<file path="src/rtl/ccip_rd_arb_pkg.sv">
// Shared types and constants for the CCI-P c0 read-request arbiter.
package ccip_rd_arb_pkg;

  localparam int unsigned ADDR_W  = 42;
  localparam int unsigned MDATA_W = 16;
  localparam int unsigned DATA_W  = 512;
  localparam int unsigned STAT_W  = 32;

  typedef enum logic [1:0] {
    ARB_RUN,
    ARB_DRAIN,
    ARB_DRAINED
  } t_arb_state;

  typedef struct packed {
    logic [ADDR_W-1:0]  addr;
    logic [MDATA_W-1:0] mdata;
  } t_c0_rd_req;

endpackage

</file>
<file path="src/rtl/ccip_rr_pick.sv">
// Combinational round-robin select: first set request at/after i_ptr, wrapping.
module ccip_rr_pick #(
  parameter int unsigned N = 4,
  localparam int unsigned IDX_W = $clog2(N)
) (
  input  logic [N-1:0]     i_req,
  input  logic [IDX_W-1:0] i_ptr,
  output logic [N-1:0]     o_grant_c,
  output logic [IDX_W-1:0] o_idx_c,
  output logic             o_any_c
);

  always_comb begin
    int unsigned j;
    logic [IDX_W-1:0] w_j;
    o_grant_c = '0;
    o_idx_c   = '0;
    o_any_c   = 1'b0;
    j         = 0;
    w_j       = '0;
    for (int unsigned off = 0; off < N; off++) begin
      j   = (32'(i_ptr) + off) % N;
      w_j = IDX_W'(j);
      if (!o_any_c && i_req[w_j]) begin
        o_grant_c[w_j] = 1'b1;
        o_idx_c        = w_j;
        o_any_c        = 1'b1;
      end
    end
  end

endmodule

</file>
<file path="src/rtl/ccip_rd_req_arbiter.sv">
// Round-robin arbiter sharing the CCI-P c0 read-request port among NUM_REQ requesters.
// Optional per-requester grant counters are built when CCIP_RD_ARB_STATS_EN is defined.
module ccip_rd_req_arbiter
  import ccip_rd_arb_pkg::*;
#(
  parameter int unsigned NUM_REQ         = 4,
  parameter int unsigned MAX_OUTSTANDING = 8
) (
  input  logic                        clk,
  input  logic                        reset_n,
  input  logic [NUM_REQ-1:0]          req_valid,
  input  logic [NUM_REQ*ADDR_W-1:0]   req_addr,
  output logic [NUM_REQ-1:0]          req_ready,
  output logic                        c0_tx_valid,
  output logic [ADDR_W-1:0]           c0_tx_addr,
  output logic [MDATA_W-1:0]          c0_tx_mdata,
  input  logic                        c0_tx_alm_full,
  input  logic                        c0_rx_rsp_valid,
  input  logic [MDATA_W-1:0]          c0_rx_mdata,
  input  logic [DATA_W-1:0]           c0_rx_data,
  output logic [NUM_REQ-1:0]          rsp_valid,
  output logic [DATA_W-1:0]           rsp_data,
  input  logic                        drain_req,
  output logic                        drain_done,
  output logic                        tag_err
`ifdef CCIP_RD_ARB_STATS_EN
  ,
  output logic [NUM_REQ*STAT_W-1:0]   grant_cnt
`endif
);

  localparam int unsigned IDX_W = $clog2(NUM_REQ);
  localparam int unsigned CNT_W = $clog2(MAX_OUTSTANDING + 1);

  t_arb_state         r_state;
  t_arb_state         w_state_nxt;
  logic [IDX_W-1:0]   r_rr;
  logic [CNT_W-1:0]   r_cnt [NUM_REQ];

  logic [NUM_REQ-1:0] w_elig;
  logic [NUM_REQ-1:0] w_cnt_nz;
  logic [NUM_REQ-1:0] w_pick;
  logic [IDX_W-1:0]   w_pick_idx;
  logic               w_pick_any;
  logic               w_grant_en;
  logic               w_grant_any;
  logic [NUM_REQ-1:0] w_grant;
  logic [ADDR_W-1:0]  w_grant_addr;
  logic               w_all_idle;
  logic [NUM_REQ-1:0] w_rsp_hit;
  logic [NUM_REQ-1:0] w_rsp_ok;
  logic               w_upper_zero;
  logic               w_rsp_bad;

  t_c0_rd_req         r_c0_req;
  logic               r_c0_valid;
  logic [NUM_REQ-1:0] r_rsp_valid;
  logic [DATA_W-1:0]  r_rsp_data;
  logic               r_drain_done;
  logic               r_tag_err;

  // Eligibility and idle detection from the registered outstanding counters.
  always_comb begin
    w_elig     = '0;
    w_cnt_nz   = '0;
    w_all_idle = 1'b1;
    for (int i = 0; i < NUM_REQ; i++) begin
      w_elig[i]   = req_valid[i] && (r_cnt[i] < CNT_W'(MAX_OUTSTANDING));
      w_cnt_nz[i] = (r_cnt[i] != '0);
      if (w_cnt_nz[i]) w_all_idle = 1'b0;
    end
  end

  ccip_rr_pick #(.N(NUM_REQ)) u_rr_pick (
    .i_req     (w_elig),
    .i_ptr     (r_rr),
    .o_grant_c (w_pick),
    .o_idx_c   (w_pick_idx),
    .o_any_c   (w_pick_any)
  );

  always_comb begin
    w_state_nxt = r_state;
    w_grant_en  = 1'b0;
    case (r_state)
      ARB_RUN: begin
        w_grant_en = !c0_tx_alm_full;
        if (drain_req) w_state_nxt = ARB_DRAIN;
      end
      ARB_DRAIN: begin
        if (!drain_req)      w_state_nxt = ARB_RUN;
        else if (w_all_idle) w_state_nxt = ARB_DRAINED;
      end
      ARB_DRAINED: begin
        if (!drain_req) w_state_nxt = ARB_RUN;
      end
      default: w_state_nxt = ARB_RUN;
    endcase
  end

  assign w_grant     = w_grant_en ? w_pick : '0;
  assign w_grant_any = w_grant_en && w_pick_any;
  assign req_ready   = w_grant;

  always_comb begin
    w_grant_addr = '0;
    for (int i = 0; i < NUM_REQ; i++) begin
      if (w_pick[i]) w_grant_addr = req_addr[i*ADDR_W +: ADDR_W];
    end
  end

  // A response is accepted only for an in-range tag whose requester has reads in flight.
  always_comb begin
    w_rsp_hit = '0;
    for (int i = 0; i < NUM_REQ; i++) begin
      w_rsp_hit[i] = c0_rx_rsp_valid && (c0_rx_mdata[IDX_W-1:0] == IDX_W'(i));
    end
    w_upper_zero = (c0_rx_mdata[MDATA_W-1:IDX_W] == '0);
    w_rsp_ok     = w_upper_zero ? (w_rsp_hit & w_cnt_nz) : '0;
    w_rsp_bad    = c0_rx_rsp_valid && (w_rsp_ok == '0);
  end

  always_ff @(posedge clk) begin
    if (!reset_n) r_state <= ARB_RUN;
    else          r_state <= w_state_nxt;
  end

  always_ff @(posedge clk) begin
    if (!reset_n) begin
      r_rr <= '0;
    end else if (w_grant_any) begin
      r_rr <= (w_pick_idx == IDX_W'(NUM_REQ - 1)) ? '0 : w_pick_idx + IDX_W'(1);
    end
  end

  // Grant and accepted response in the same cycle cancel out.
  always_ff @(posedge clk) begin
    if (!reset_n) begin
      for (int i = 0; i < NUM_REQ; i++) r_cnt[i] <= '0;
    end else begin
      for (int i = 0; i < NUM_REQ; i++) begin
        case ({w_grant[i], w_rsp_ok[i]})
          2'b10:   r_cnt[i] <= r_cnt[i] + CNT_W'(1);
          2'b01:   r_cnt[i] <= r_cnt[i] - CNT_W'(1);
          default: r_cnt[i] <= r_cnt[i];
        endcase
      end
    end
  end

  always_ff @(posedge clk) begin
    if (!reset_n) begin
      r_c0_valid   <= 1'b0;
      r_c0_req     <= '0;
      r_rsp_valid  <= '0;
      r_rsp_data   <= '0;
      r_drain_done <= 1'b0;
      r_tag_err    <= 1'b0;
    end else begin
      r_c0_valid <= w_grant_any;
      if (w_grant_any) begin
        r_c0_req <= '{addr: w_grant_addr, mdata: MDATA_W'(w_pick_idx)};
      end
      r_rsp_valid <= w_rsp_ok;
      if (|w_rsp_ok) r_rsp_data <= c0_rx_data;
      r_drain_done <= (w_state_nxt == ARB_DRAINED);
      if (w_rsp_bad) r_tag_err <= 1'b1;
    end
  end

  assign c0_tx_valid = r_c0_valid;
  assign c0_tx_addr  = r_c0_req.addr;
  assign c0_tx_mdata = r_c0_req.mdata;
  assign rsp_valid   = r_rsp_valid;
  assign rsp_data    = r_rsp_data;
  assign drain_done  = r_drain_done;
  assign tag_err     = r_tag_err;

`ifdef CCIP_RD_ARB_STATS_EN
  logic [STAT_W-1:0] r_gcnt [NUM_REQ];

  always_ff @(posedge clk) begin
    if (!reset_n) begin
      for (int i = 0; i < NUM_REQ; i++) r_gcnt[i] <= '0;
    end else begin
      for (int i = 0; i < NUM_REQ; i++) begin
        if (w_grant[i]) r_gcnt[i] <= r_gcnt[i] + STAT_W'(1);
      end
    end
  end

  for (genvar g = 0; g < NUM_REQ; g++) begin : g_stat
    assign grant_cnt[g*STAT_W +: STAT_W] = r_gcnt[g];
  end
`endif

endmodule

</file>
<file path="config.mk">
export PLATFORM = ihp-sg13g2
export DESIGN_NAME = ccip_rd_req_arbiter
export DESIGN_NICKNAME = d
export VERILOG_FILES = /design/src/rtl/ccip_rd_arb_pkg.sv /design/src/rtl/ccip_rr_pick.sv /design/src/rtl/ccip_rd_req_arbiter.sv
export SDC_FILE = /design/constraint.sdc
export NUM_CORES = 1
export LEC_CHECK = 0
export BUFFER_PORTS_ARGS = -buffer_cell sg13g2_buf_4
export CAP_MARGIN = 10
export CORE_AREA = 24 24 415 418
export CTS_CLUSTER_SIZE = 4
export DETAILED_ROUTE_END_ITERATION = 10
export DIE_AREA = 0 0 439 442
export PLACE_DENSITY_LB_ADDON = 0.12
export SYNTH_ARGS = -nofsm -noshare
export SYNTH_HDL_FRONTEND = slang
export SYNTH_SLANG_ARGS = --single-unit
</file>
<file path="constraint.sdc">
create_clock -name clk -period 2.2 [get_ports clk]
set_clock_uncertainty 0.2 [all_clocks]
set_input_delay 0 -clock clk [delete_from_list [all_inputs] [get_ports clk]]
set_output_delay 0 -clock clk [all_outputs]
set_load 0.02 [all_outputs]
</file>
# Word level (Yosys, flattened, before mapping)
# Memories as Yosys holds them, arrays and structs flattened.
# Index checks and enable logic that the tools add are counted.
# totals
regBits,567
ramBits,16
wordCells,193
mem_count,1
# mem_list
name,depth,word_bits,read_ports,rd_clocked_by_memory_dff,wr,line_no,source
r_cnt,4,4,4,0,4,ccip_rd_req_arbiter.sv:38,logic [CNT_W-1:0] r_cnt [NUM_REQ];
# op_classes
n_addsub,12
magnitude_cmp,12
eq_ne,15
n_mux,94
n_bitwise,16
n_reduce_logical,34
# ops
operator,n
$mux 42,4
$mux 4,18
$mux 1,54
$eq 2x2->1 const B,9
$mux 2,9
$logic_and 1x1->1,17
$add 4x1->4 const B,4
$lt 4x4->1 const B,4
$reduce_bool 4->1,4
$sub 4x1->4 const B,4
$logic_not 14->1,1
$eq 2x1->1 const B,6
$lt 2x3->1 const B,4
$or 1x1->1,12
$or 4x4->4,3
$bmux 1 s2,4
$demux 1 s2,4
$ge 2x1->1 const B,4
$reduce_or 2->1,4
$pmux 2 s3,1
$add 2x1->2 const B,2
$add 2x2->2 const B,2
$and 4x4->4,1
$logic_not 1->1,4
3 further kinds,4

# Longest topological paths before layout
# Gate-level depths: netlist of run 1.
# An unclocked memory read counts as a cell.
# depth
word_depth,23
ltp_mapped,12

# By module
# From an unflattened synthesis of run 1, not the netlist that was laid out.
# hier_totals
cells_unflattened,2876
area_unflattened_um2,51285.8
# by_module_without_submodules
module,n_inst,cells_each,area_per_inst_um2
ccip_rd_req_arbiter,1,2845,50982.8
ccip_rr_pick,1,31,303.0

# Worst setup path after synthesis of run 1
# No wires, ideal clock.
# synth_timing
kind,reg2reg
from,mem r_cnt[2][3] (netlist bit)
to,"reg r_rsp_data[255], in the netlist rsp_data[255]"
arrival_ns,1.258
slack_ns,0.614
path_stages_with_launch,13
synth_period_minus_slack_ns,1.586
path_cell_list,dfrbpq_1 buf_4 or4_1 buf_1 nand2_1 nand3_1 a21oi_2 buf_16 buf_16 buf_16 buf_16 nand2_2 a21oi_2
# synth_rtl
element,line_no,source
"start, declared",ccip_rd_req_arbiter.sv:38,
"end signal, assigned",ccip_rd_req_arbiter.sv:165,if (|w_rsp_ok) r_rsp_data <= c0_rx_data;
"end, declared",ccip_rd_req_arbiter.sv:58,logic [DATA_W-1:0] r_rsp_data;

==> impl_metrics.yaml, run 1 <==
sta:
  period_needed_ps: 2193
  hold_violations: 0
  fin_tns_setup_ps: 0
  worst_slack_ps: 6.807
  tightest_slew_ps: 392.1
  drv_fanout: 1
  setup_viol: 0
  fin_crit_sh_pct: 99.69
  holdWs_ps: 43.24
  maxSlewViolCount: 0
  max_freq_mhz: 456.0
  slew-limit-headroom_pct: 84.36
final_layout:
  final_util_pct: 68.80
  fill_cells: 6459
  instances_no_fill: 6284
  area_growth_pct: 97.03
  nNetsFinal: 6975
  drive_gt1_share_pct: 33.18
clock_tree:
  root_buffer: "buf_16"
  clock_sinks: 582
  clk_pin_slew_ps: 20
  clock_path_buffers: 4
  numCtsBuffers: 195
  cts_tree: "built"
  htree_levels: 5
  insertion_delay_ps: 400
worst_setup_path:
  reg2reg_from: "r_cnt[1][3]"
  crit_slowest_cell: "dlygate4sd3_1"
  required_ps: 2260
  worst-path-buf-inv: 3
  cp-start-kind: "register"
  crit_fanout: 8
  path_delay_family: "buffers and inverters"
  crit_path_max_incr_delay_ps: 430
  endpoint_kind: "register"
  critPathArrivalTime_ps: 2250
  critical_path.cell_chain: "nor2b_1, a221oi_1, or2_1, buf_2, buf_1, a22oi_1, dlygate4sd3_1, a21oi_1"
  startpoint: "r_cnt[1][3]"
  worstSetupPathType: "reg -> reg"
route:
  drtPass1Iterations: 5
  final_antenna_net_count: 0
  via_per_inst: 5.369
  wirelength_um: 222000
  drtIter0Drc: 2968
  drc_errors: 0
  wl_per_cell_um: 35.32
  vias: 33741
logic_synthesis:
  syn_inst: 2784
  netlist_top_cells_count: "582 x dfrbpq_1, 517 x nand2b_1, 322 x a21oi_1"
  avgSynthCellArea_um2: 19.08
  yosysMostFrequentCell: "dfrbpq_1"
  ys_seq_elements: 582
  netlist_area_um2: 53120
  synth_area_leaders: "dfrbpq_1 54%, nand2b_1 8.8%, a21oi_2 7.0%"
  yosysWarnings: 1
  ys_seq_area_share_pct: 53.67
  yosys.area.top_type: "dfrbpq_1"
  yosys.area.top_type_share_pct: 53.67
  synth_ff_type: "dfrbpq_1"
  ys_types: 37
run_status:
  violations: "max-fanout violations"
  status: "finished, violations left"
min_path:
  hold_path_class: "in -> reg"
  min_from: "c0_rx_data[362]"
global_routing:
  antenna_found_initial: 1
  first_global_vias: 32356
  gr-total-overflow: 0
  grt_pass1_wl_um: 277600
  grt_max_degree: 17
  grt_usage_pct: 12.97
floorplanning:
  die_y_um: 442
  die_w_um: 439
  tapCellCount: 0
  rows: 103
  ios: 1286
  core_area_um2: 152100
  initial_core_util_pct: 34.92
  fp.dieArea_um2: 194000
power_and_ir_drop:
  power_density_nw_per_um2: 348.5
  ir_worst_vdd_v: 0.02834
  p_leak_uw: 4.286
run:
  cap_violations: 0
placement:
  dp_slack_ps: 292.0
  io_buffers: 1271
  gp_congestion: 0.6326
  hpwl_um: 157000
  placedCellCount: 4785
==> cell type report <==
class / instances / area (µm²) / share of cell area [%]
Sequential cell: 582 / 28510 / 27.24
Clock inverter: 1 / 7.258 / 0.006934
Timing Repair Buffer: 2956 / 42830 / 40.92
Multi-Input combinational cell: 1927 / 19440 / 18.57
Inverter: 12 / 65.32 / 0.06241
Antenna cell: 1 / 5.443 / 0.005200
Tie cell: 596 / 4326 / 4.133
Clock buffer: 209 / 9480 / 9.058
==> state kept, by name (all words and copies together), names as in the netlist <==
register / cells
c0_tx_valid: 1
c0_tx_mdata: 2
r_state: 2
r_cnt: 16
rsp_data: 512
tag_err: 1
c0_tx_addr: 42
r_rr: 2
rsp_valid: 4
==> power by group <==
| group | total, µW | switching, µW | internal, µW |
|---|---|---|---|
| clock | 18700 | 4920 | 13800 |
| sequential | 14500 | 46.2 | 14500 |
| combinational | 3260 | 1140 | 2120 |
==> worst min-delay path, delay by kind of cell <==
kind | cells | cell delay (ps)
AOI/OAI and AO/OA | 1 | 60
buffers and inverters | 2 | 490
and+or+nand+nor | 1 | 50
==> cells in the final DEF, fill, tap and decap left out, drive strengths merged <==
| master | count |
|---|---|
| a21o | 2 |
| a21oi | 578 |
| a221oi | 45 |
| a22oi | 47 |
| and2 | 59 |
| and3 | 2 |
| and4 | 1 |
| antennanp | 1 |
| buf | 1878 |
| dfrbpq | 582 |
| dlygate4sd3 | 1287 |
| inv | 13 |
| mux2 | 9 |
| nand2 | 524 |
| nand2b | 517 |
| nand3 | 5 |
| nand3b | 5 |
| nand4 | 2 |
| nor2 | 27 |
| nor2b | 9 |
| nor3 | 14 |
| nor4 | 10 |
| o21ai | 51 |
| or2 | 4 |
| or3 | 2 |
| or4 | 6 |
| tiehi | 582 |
| tielo | 14 |
| xnor2 | 8 |
==> worst paths after layout <==
kind	to	slack, ps	depth (start not counted)
max reg2reg	c0_tx_addr[10]	7	8
max	c0_tx_addr[10]	7	8
min	rsp_data[362]	40	4
min reg2reg	rsp_data[116]	90	2
==> routing by layer <==
layer / global-route usage, % / wire, µm / share of wire, % / vias to the layer above
Metal1: - / - / - / 16132
Metal2: 31.92 / 116100 / 52 / 16021
Metal3: 20.10 / 90470 / 41 / 1551
Metal4: 0.9879 / 15030 / 6.8 / 37
Metal5: 0.03331 / 395 / 0.18 / -
==> per-stage QoR <==
| step | cell area (µm²) | total power [µW] |
|---|---|---|
| floorplan | 57430 | 15140 |
| global placement | 74120 | 16160 |
| detailed placement | 74130 | 16150 |
| CTS | 99960 | 35890 |
| global route | 104700 | 37210 |
| finish | 104700 | 36470 |
==> repair_timing <==
item / in CTS / in global routing
setup buffers: 0 / 1
resized for setup: 0 / 4
endpoints found under the hold margin: 582 / 98
hold buffers: 1001 / 286
endpoints found under the setup margin: 0 / 7
==> cells by family after synthesis <==
kind of cell	count (synthesis)	share of synthesized area, %
other cells	2	0.02733
buf+inv	273	9.741
simple gates	1187	20.43
mux	9	0.3074
flops	582	53.67
compound gates	723	15.60
xor+xnor	8	0.2186
Power figures use the tool's default switching activity.
==> run 2, diff against run 1 <==
BUFFER_PORTS_ARGS = -buffer_cell sg13g2_buf_2   (was -buffer_cell sg13g2_buf_4)
CELL_PAD_IN_SITES_DETAIL_PLACEMENT = 0   (was default)
CELL_PAD_IN_SITES_GLOBAL_PLACEMENT = 1   (was default)
CORE_AREA = 24 24 417 420   (was 24 24 415 418)
DIE_AREA = 0 0 441 444   (was 0 0 439 442)
==> run 2 against run 1 <==
Effect of this change:
- the flow finishes with violations (max-fanout violations, negative setup slack)
- final cell count is 1.0% higher
- global-route usage decreased by 0.79 points
- sequential power about the same
- clock-buffer cell count unchanged
- highest routed layer unchanged
- die area up 0.91%
- maximum frequency shrank 1.4%
- first-iteration DRC count down 17%
==> impl_metrics.yaml, run 2 (synthesis gave the netlist of run 1 again) <==
worst_setup_path:
  worstSetupPathType: "reg -> reg"
  reg2reg_from: "r_cnt[2][3]"
  regToRegSetupSlack_ps: -20
  endpoint_kind: "register"
  required_ps: 2260
  critPathArrivalTime_ps: 2280
  cp-start-kind: "register"
  worst-path-buf-inv: 4
  crit_slowest_cell: "dlygate4sd3_1"
  rr_worst_depth: 8
  r2r_end: "c0_tx_addr[37]"
  crit_fanout: 8
  crit_path_max_incr_delay_ps: 430
  critical_path.cell_chain: "nor2b_1, buf_1, buf_1, buf_1, and2_1, a22oi_1, dlygate4sd3_1, a21oi_1"
  path_delay_family: "buffers and inverters"
  cpMostUsedCell: "buf_1"
global_routing:
  grt-busiest-layer: "Metal2"
  grt_max_degree: 17
  grtUsagemetal4_pct: 0.7436
  gr-total-overflow: 0
  use_metal2_pct: 28.32
  grt_usage_pct: 12.18
  grt_pass1_wl_um: 263500
  first_global_vias: 31672
  antenna_found_initial: 2
  gr-usage-metal3_pct: 20.46
floorplanning:
  rows: 104
  ios: 1286
  tapCellCount: 0
  initial_core_util_pct: 34.42
  die_w_um: 441
  die_y_um: 444
  core_area_um2: 154400
  fp.dieArea_um2: 195800
sta:
  tightest_slew_ps: 522.2
  slew-limit-headroom_pct: 79.17
  period_needed_ps: 2225
  drv_fanout: 1
  fin_crit_sh_pct: 101.1
  maxSlewViolCount: 0
  max_freq_mhz: 449.5
  setup_viol: 2
  hold_violations: 0
  worst_slack_ps: -24.84
power_and_ir_drop:
  p_sw_share_pct: 16.57
  internal_power_uw: 30140
  seq_power_share_pct: 40.2
  p_sw_uw: 5986
  power_frac_comb_pct: 8.3
  power_density_nw_per_um2: 365.6
  ir_worst_vdd_v: 0.01076
  p_leak_uw: 4.558
  p_clk_share_pct: 51.5
final_layout:
  nNetsFinal: 7040
  instances_no_fill: 6348
  largest_reg_flops: 512
  area_growth_pct: 86.02
  antenna_cells: 0
  mostFrequentLayoutCells: "1354 x dlygate4sd3_1, 1315 x buf_2, 582 x dfrbpq_1, 582 x tiehi, 516 x nand2b_1"
  fill_cells: 7381
  final_common_cell: "dlygate4sd3_1"
  final_cell_area_um2: 98820
  drive_gt1_share_pct: 32.77
min_path:
  holdPathStages: 4
  min_from: "c0_rx_data[335]"
  min_to: "rsp_data[335]"
  hold_path_class: "in -> reg"
route:
  drtIter0Drc: 2464
  drtPass1Iterations: 5
  via_per_inst: 5.178
  final_antenna_net_count: 0
  wl_per_cell_um: 32.78
  vias: 32873
  drc_errors: 0
  wirelength_um: 208100
clock_tree:
  clock_sinks: 582
  insertion_delay_ps: 400
  cts_tree: "built"
  root_buffer: "buf_16"
  numCtsBuffers: 195
  htree_levels: 5
  clk_pin_slew_ps: 20
  clock_path_buffers: 4
run_status:
  status: "finished, violations left"
  violations: "max-fanout violations, negative setup slack"
placement:
  gp_congestion: 0.6530
  io_buffers: 1271
  dp_slack_ps: 274.8
  hpwl_um: 152000
  dpl-instance-area_um2: 67170
  placedCellCount: 4780
run:
  cap_violations: 0
run 2: worst max path at each step:
stage | from | end | slack, ps | cells past startpoint
after floorplan | r_cnt[2][3] | rsp_data[255] | 610 | 12
final | r_cnt[2][3] | c0_tx_addr[37] | -20 | 8
after CTS | r_cnt[0][1] | rsp_data[408] | 100 | 11
after global placement | c0_rx_mdata[3] | rsp_data[196] | 300 | 12
after global routing | r_cnt[2][3] | c0_tx_addr[37] | -80 | 8
after detailed placement | c0_rx_mdata[3] | rsp_data[487] | 270 | 12
run 2: area by class of cell:
type	instances	area [µm²]	share of cell area (%)
Multi-Input combinational cell	1927	19430	19.66
Tie cell	596	4326	4.377
Clock inverter	1	7.258	0.007344
Clock buffer	209	9480	9.594
Inverter	12	65.32	0.06610
Timing Repair Buffer	3021	37000	37.44
Sequential cell	582	28510	28.85
run 2: routing by layer:
layer / share of wire, % / routed length, µm
Metal5: 0.27 / 564
Metal4: 5.8 / 12070
Metal3: 44 / 91680
Metal2: 50 / 103800
run 2: timing repair:
| action | in CTS | in global routing |
|---|---|---|
| hold endpoints to repair | 582 | 90 |
| endpoints found under the setup margin | 0 | 3 |
| hold buffers | 999 | 355 |
| gates resized for setup | 0 | 4 |
| setup buffers | 0 | 4 |
run 2: worst min-delay path, cell delays in order:
cell           delay [ps]
dlygate4sd3_1         400
buf_2                  90
nand2b_1               40
a21oi_1                50
run 2: power by group through the flow:
stage / registers, µW / logic, µW / clock network (µW)
after floorplan: 14600 / 500 / 0
after global routing: 14500 / 3150 / 19300
after detailed placement: 14600 / 1270 / 0
after CTS: 14500 / 2370 / 18700
after global placement: 14600 / 1280 / 0
final: 14500 / 2990 / 18600
run 2: stage by stage:
step	setup TNS [ps]	power, µW	utilization [%]	hold slack [ps]
final	-48.36	36130	64.02	18.86
after floorplan	0	15140	-	-110.4
after CTS	0	35590	60.23	-446.8
after global placement	0	15890	43.52	-27.56
after detailed placement	0	15880	43.52	-19.95
after global routing	-786.9	36920	64.02	-1.788
==> run 3, diff against run 2 <==
==> constraint.sdc (replaced) <==
create_clock -name clk -period 2.2 [get_ports clk]
set_clock_uncertainty 0.2 [all_clocks]
set_input_delay 0.22 -clock clk [delete_from_list [all_inputs] [get_ports clk]]
set_output_delay 0.22 -clock clk [all_outputs]
set_load 0.02 [all_outputs]
==> run 3 against run 2 <==
Effect of this change:
- critical path type is now in -> reg
- the flow finishes with violations (max-fanout violations)
- register-to-register slack better by 140 ps
- sequential share of layout area up 3.4 points
- global-route usage down 0.21 points
- setup slack better by 110 ps
==> impl_metrics.yaml, run 3 (synthesis gave the netlist of run 1 again) <==
floorplanning:
  core_area_um2: 154400
  initial_core_util_pct: 34.42
  die_y_um: 444
  rows: 104
  tapCellCount: 0
  ios: 1286
  fp.dieArea_um2: 195800
  die_w_um: 441
route:
  wl_metal3_um: 88630
  drc_errors: 0
  wl_metal2_um: 93410
  wl_per_cell_um: 33.00
  dr_wl_metal4_um: 5987
  drtPass1Iterations: 4
  vias: 29140
  drtIter0Drc: 1979
  via_per_inst: 5.108
  wirelength_um: 188200
  final_antenna_net_count: 0
sta:
  fin_crit_sh_pct: 96.07
  hold_violations: 0
  maxSlewViolCount: 0
  setup_viol: 0
  worst_slack_ps: 86.40
  drv_fanout: 1
  holdWs_ps: 68.19
  tightest_slew_ps: 442.3
  period_needed_ps: 2114
  max_freq_mhz: 473.1
  slew-limit-headroom_pct: 82.36
power_and_ir_drop:
  seq_power_share_pct: 41.0
  ir_worst_vdd_v: 0.01720
  power_frac_comb_pct: 6.3
  power_density_nw_per_um2: 399.9
  power_uw: 35360
  p_sw_uw: 5833
  p_sw_share_pct: 16.49
  p_clk_share_pct: 52.6
  p_leak_uw: 4.959
  internal_power_uw: 29530
worst_setup_path:
  rr_worst_depth: 9
  required_ps: 2270
  crit_fanout: 8
  worstSetupPathType: "in -> reg"
  endpoint_kind: "register"
  r2r_end: "c0_tx_addr[35]"
  critPathArrivalTime_ps: 2190
  cp-start-kind: "input pin"
  regToRegSetupSlack_ps: 120
  reg2reg_from: "r_cnt[0][3]"
clock_tree:
  root_buffer: "buf_16"
  numCtsBuffers: 195
  clk_pin_slew_ps: 20
  clock_sinks: 582
  insertion_delay_ps: 400
  htree_levels: 5
  clock_path_buffers: 4
  cts_tree: "built"
placement:
  dpl-instance-area_um2: 67570
  placedCellCount: 4797
  hpwl_um: 152000
  dp_slack_ps: -82.80
  gp_congestion: 0.6526
  io_buffers: 1271
final_layout:
  antenna_cells: 0
  nNetsFinal: 6397
  final_cell_area_um2: 88430
  drive_gt1_share_pct: 37.14
  area_growth_pct: 66.47
  largest_reg_flops: 512
  instances_no_fill: 5705
  mostFrequentLayoutCells: "1323 x buf_2, 694 x dlygate4sd3_1, 582 x dfrbpq_1, 582 x tiehi, 516 x nand2b_1"
  final_common_cell: "buf_2"
global_routing:
  antenna_found_initial: 1
  grt_pass1_wl_um: 257200
  first_global_vias: 30720
  grt_max_degree: 17
  grt-busiest-layer: "Metal2"
  grt_usage_pct: 11.97
  gr-usage-metal3_pct: 20.60
  grtUsagemetal4_pct: 0.5000
  use_metal2_pct: 27.40
  gr-total-overflow: 0
min_path:
  hold_path_class: "in -> reg"
  min_to: "rsp_valid[1]"
  min_from: "c0_rx_mdata[6]"
  holdPathStages: 5
run_status:
  violations: "max-fanout violations"
  status: "finished, violations left"
run:
  cap_violations: 0
-- run 3: cell types whose count changed in the layout (fill, tap and decap cells not counted) --
cell,previous run,this run
dlygate4sd3_1,1354,694
buf_4,26,54
buf_1,314,292
buf_2,1315,1323
buf_8,11,14
-- run 3: repair_timing --
item | 4_1_cts | 5_1_grt
setup endpoints to repair | 0 | 23
setup buffers | 0 | 4
resized for setup | 0 | 3
hold buffers | 694 | 0
hold endpoints to repair | 570 | 0
-- run 3: area by class of cell --
type                            count  area [µm²]
Fill cell                        8159       65920
Sequential cell                   582       28510
Clock inverter                      1       7.258
Inverter                           12       65.32
Tie cell                          596        4326
Timing Repair Buffer             2378       26610
Multi-Input combinational cell   1927       19430
Clock buffer                      209        9480
-- run 3: how the worst max path moves through the flow --
stage                               start        endpoint  cells after the start
after floorplan            c0_rx_mdata[3]   rsp_data[255]                     11
after global placement     c0_rx_mdata[3]   rsp_data[436]                     12
after detailed placement   c0_rx_mdata[3]   rsp_data[133]                     13
after CTS                     r_cnt[1][3]   c0_tx_addr[0]                      8
after global routing         req_valid[0]  c0_tx_addr[18]                     10
final                     c0_rx_rsp_valid   rsp_data[143]                     14
-- run 3: metrics by stage --
step / TNS (ps) / utilization [%]
after floorplan: 0 / -
after global placement: 0 / 43.77
after detailed placement: -1928 / 43.78
after CTS: 0 / 57.26
after global routing: -19.98 / 57.29
final: 0 / 57.29
-- run 3: layer usage --
metal   share of wire, %  up-vias
Metal1                 -    14968
Metal2                50    13557
Metal3                47      605
Metal4               3.2       10
Metal5              0.11        -
-- run 3: critical path, stage by stage --
cell           delay [ps]
dlygate4sd3_1         350
buf_2                  80
nor2b_2               140
nand4_1               190
buf_1                 150
nor3_1                140
a21oi_2               120
buf_8                 110
buf_8                  90
buf_8                  70
buf_1                 150
buf_1                 170
nand2b_1              130
a21oi_2                70
-- run 3: power groups by stage --
stage,clock network [µW],registers [µW],logic (µW)
floorplan,0,14600,500
global placement,0,14600,1290
detailed placement,0,14600,1280
CTS,18700,14500,2180
global route,19200,14500,2390
finish,18600,14500,2240
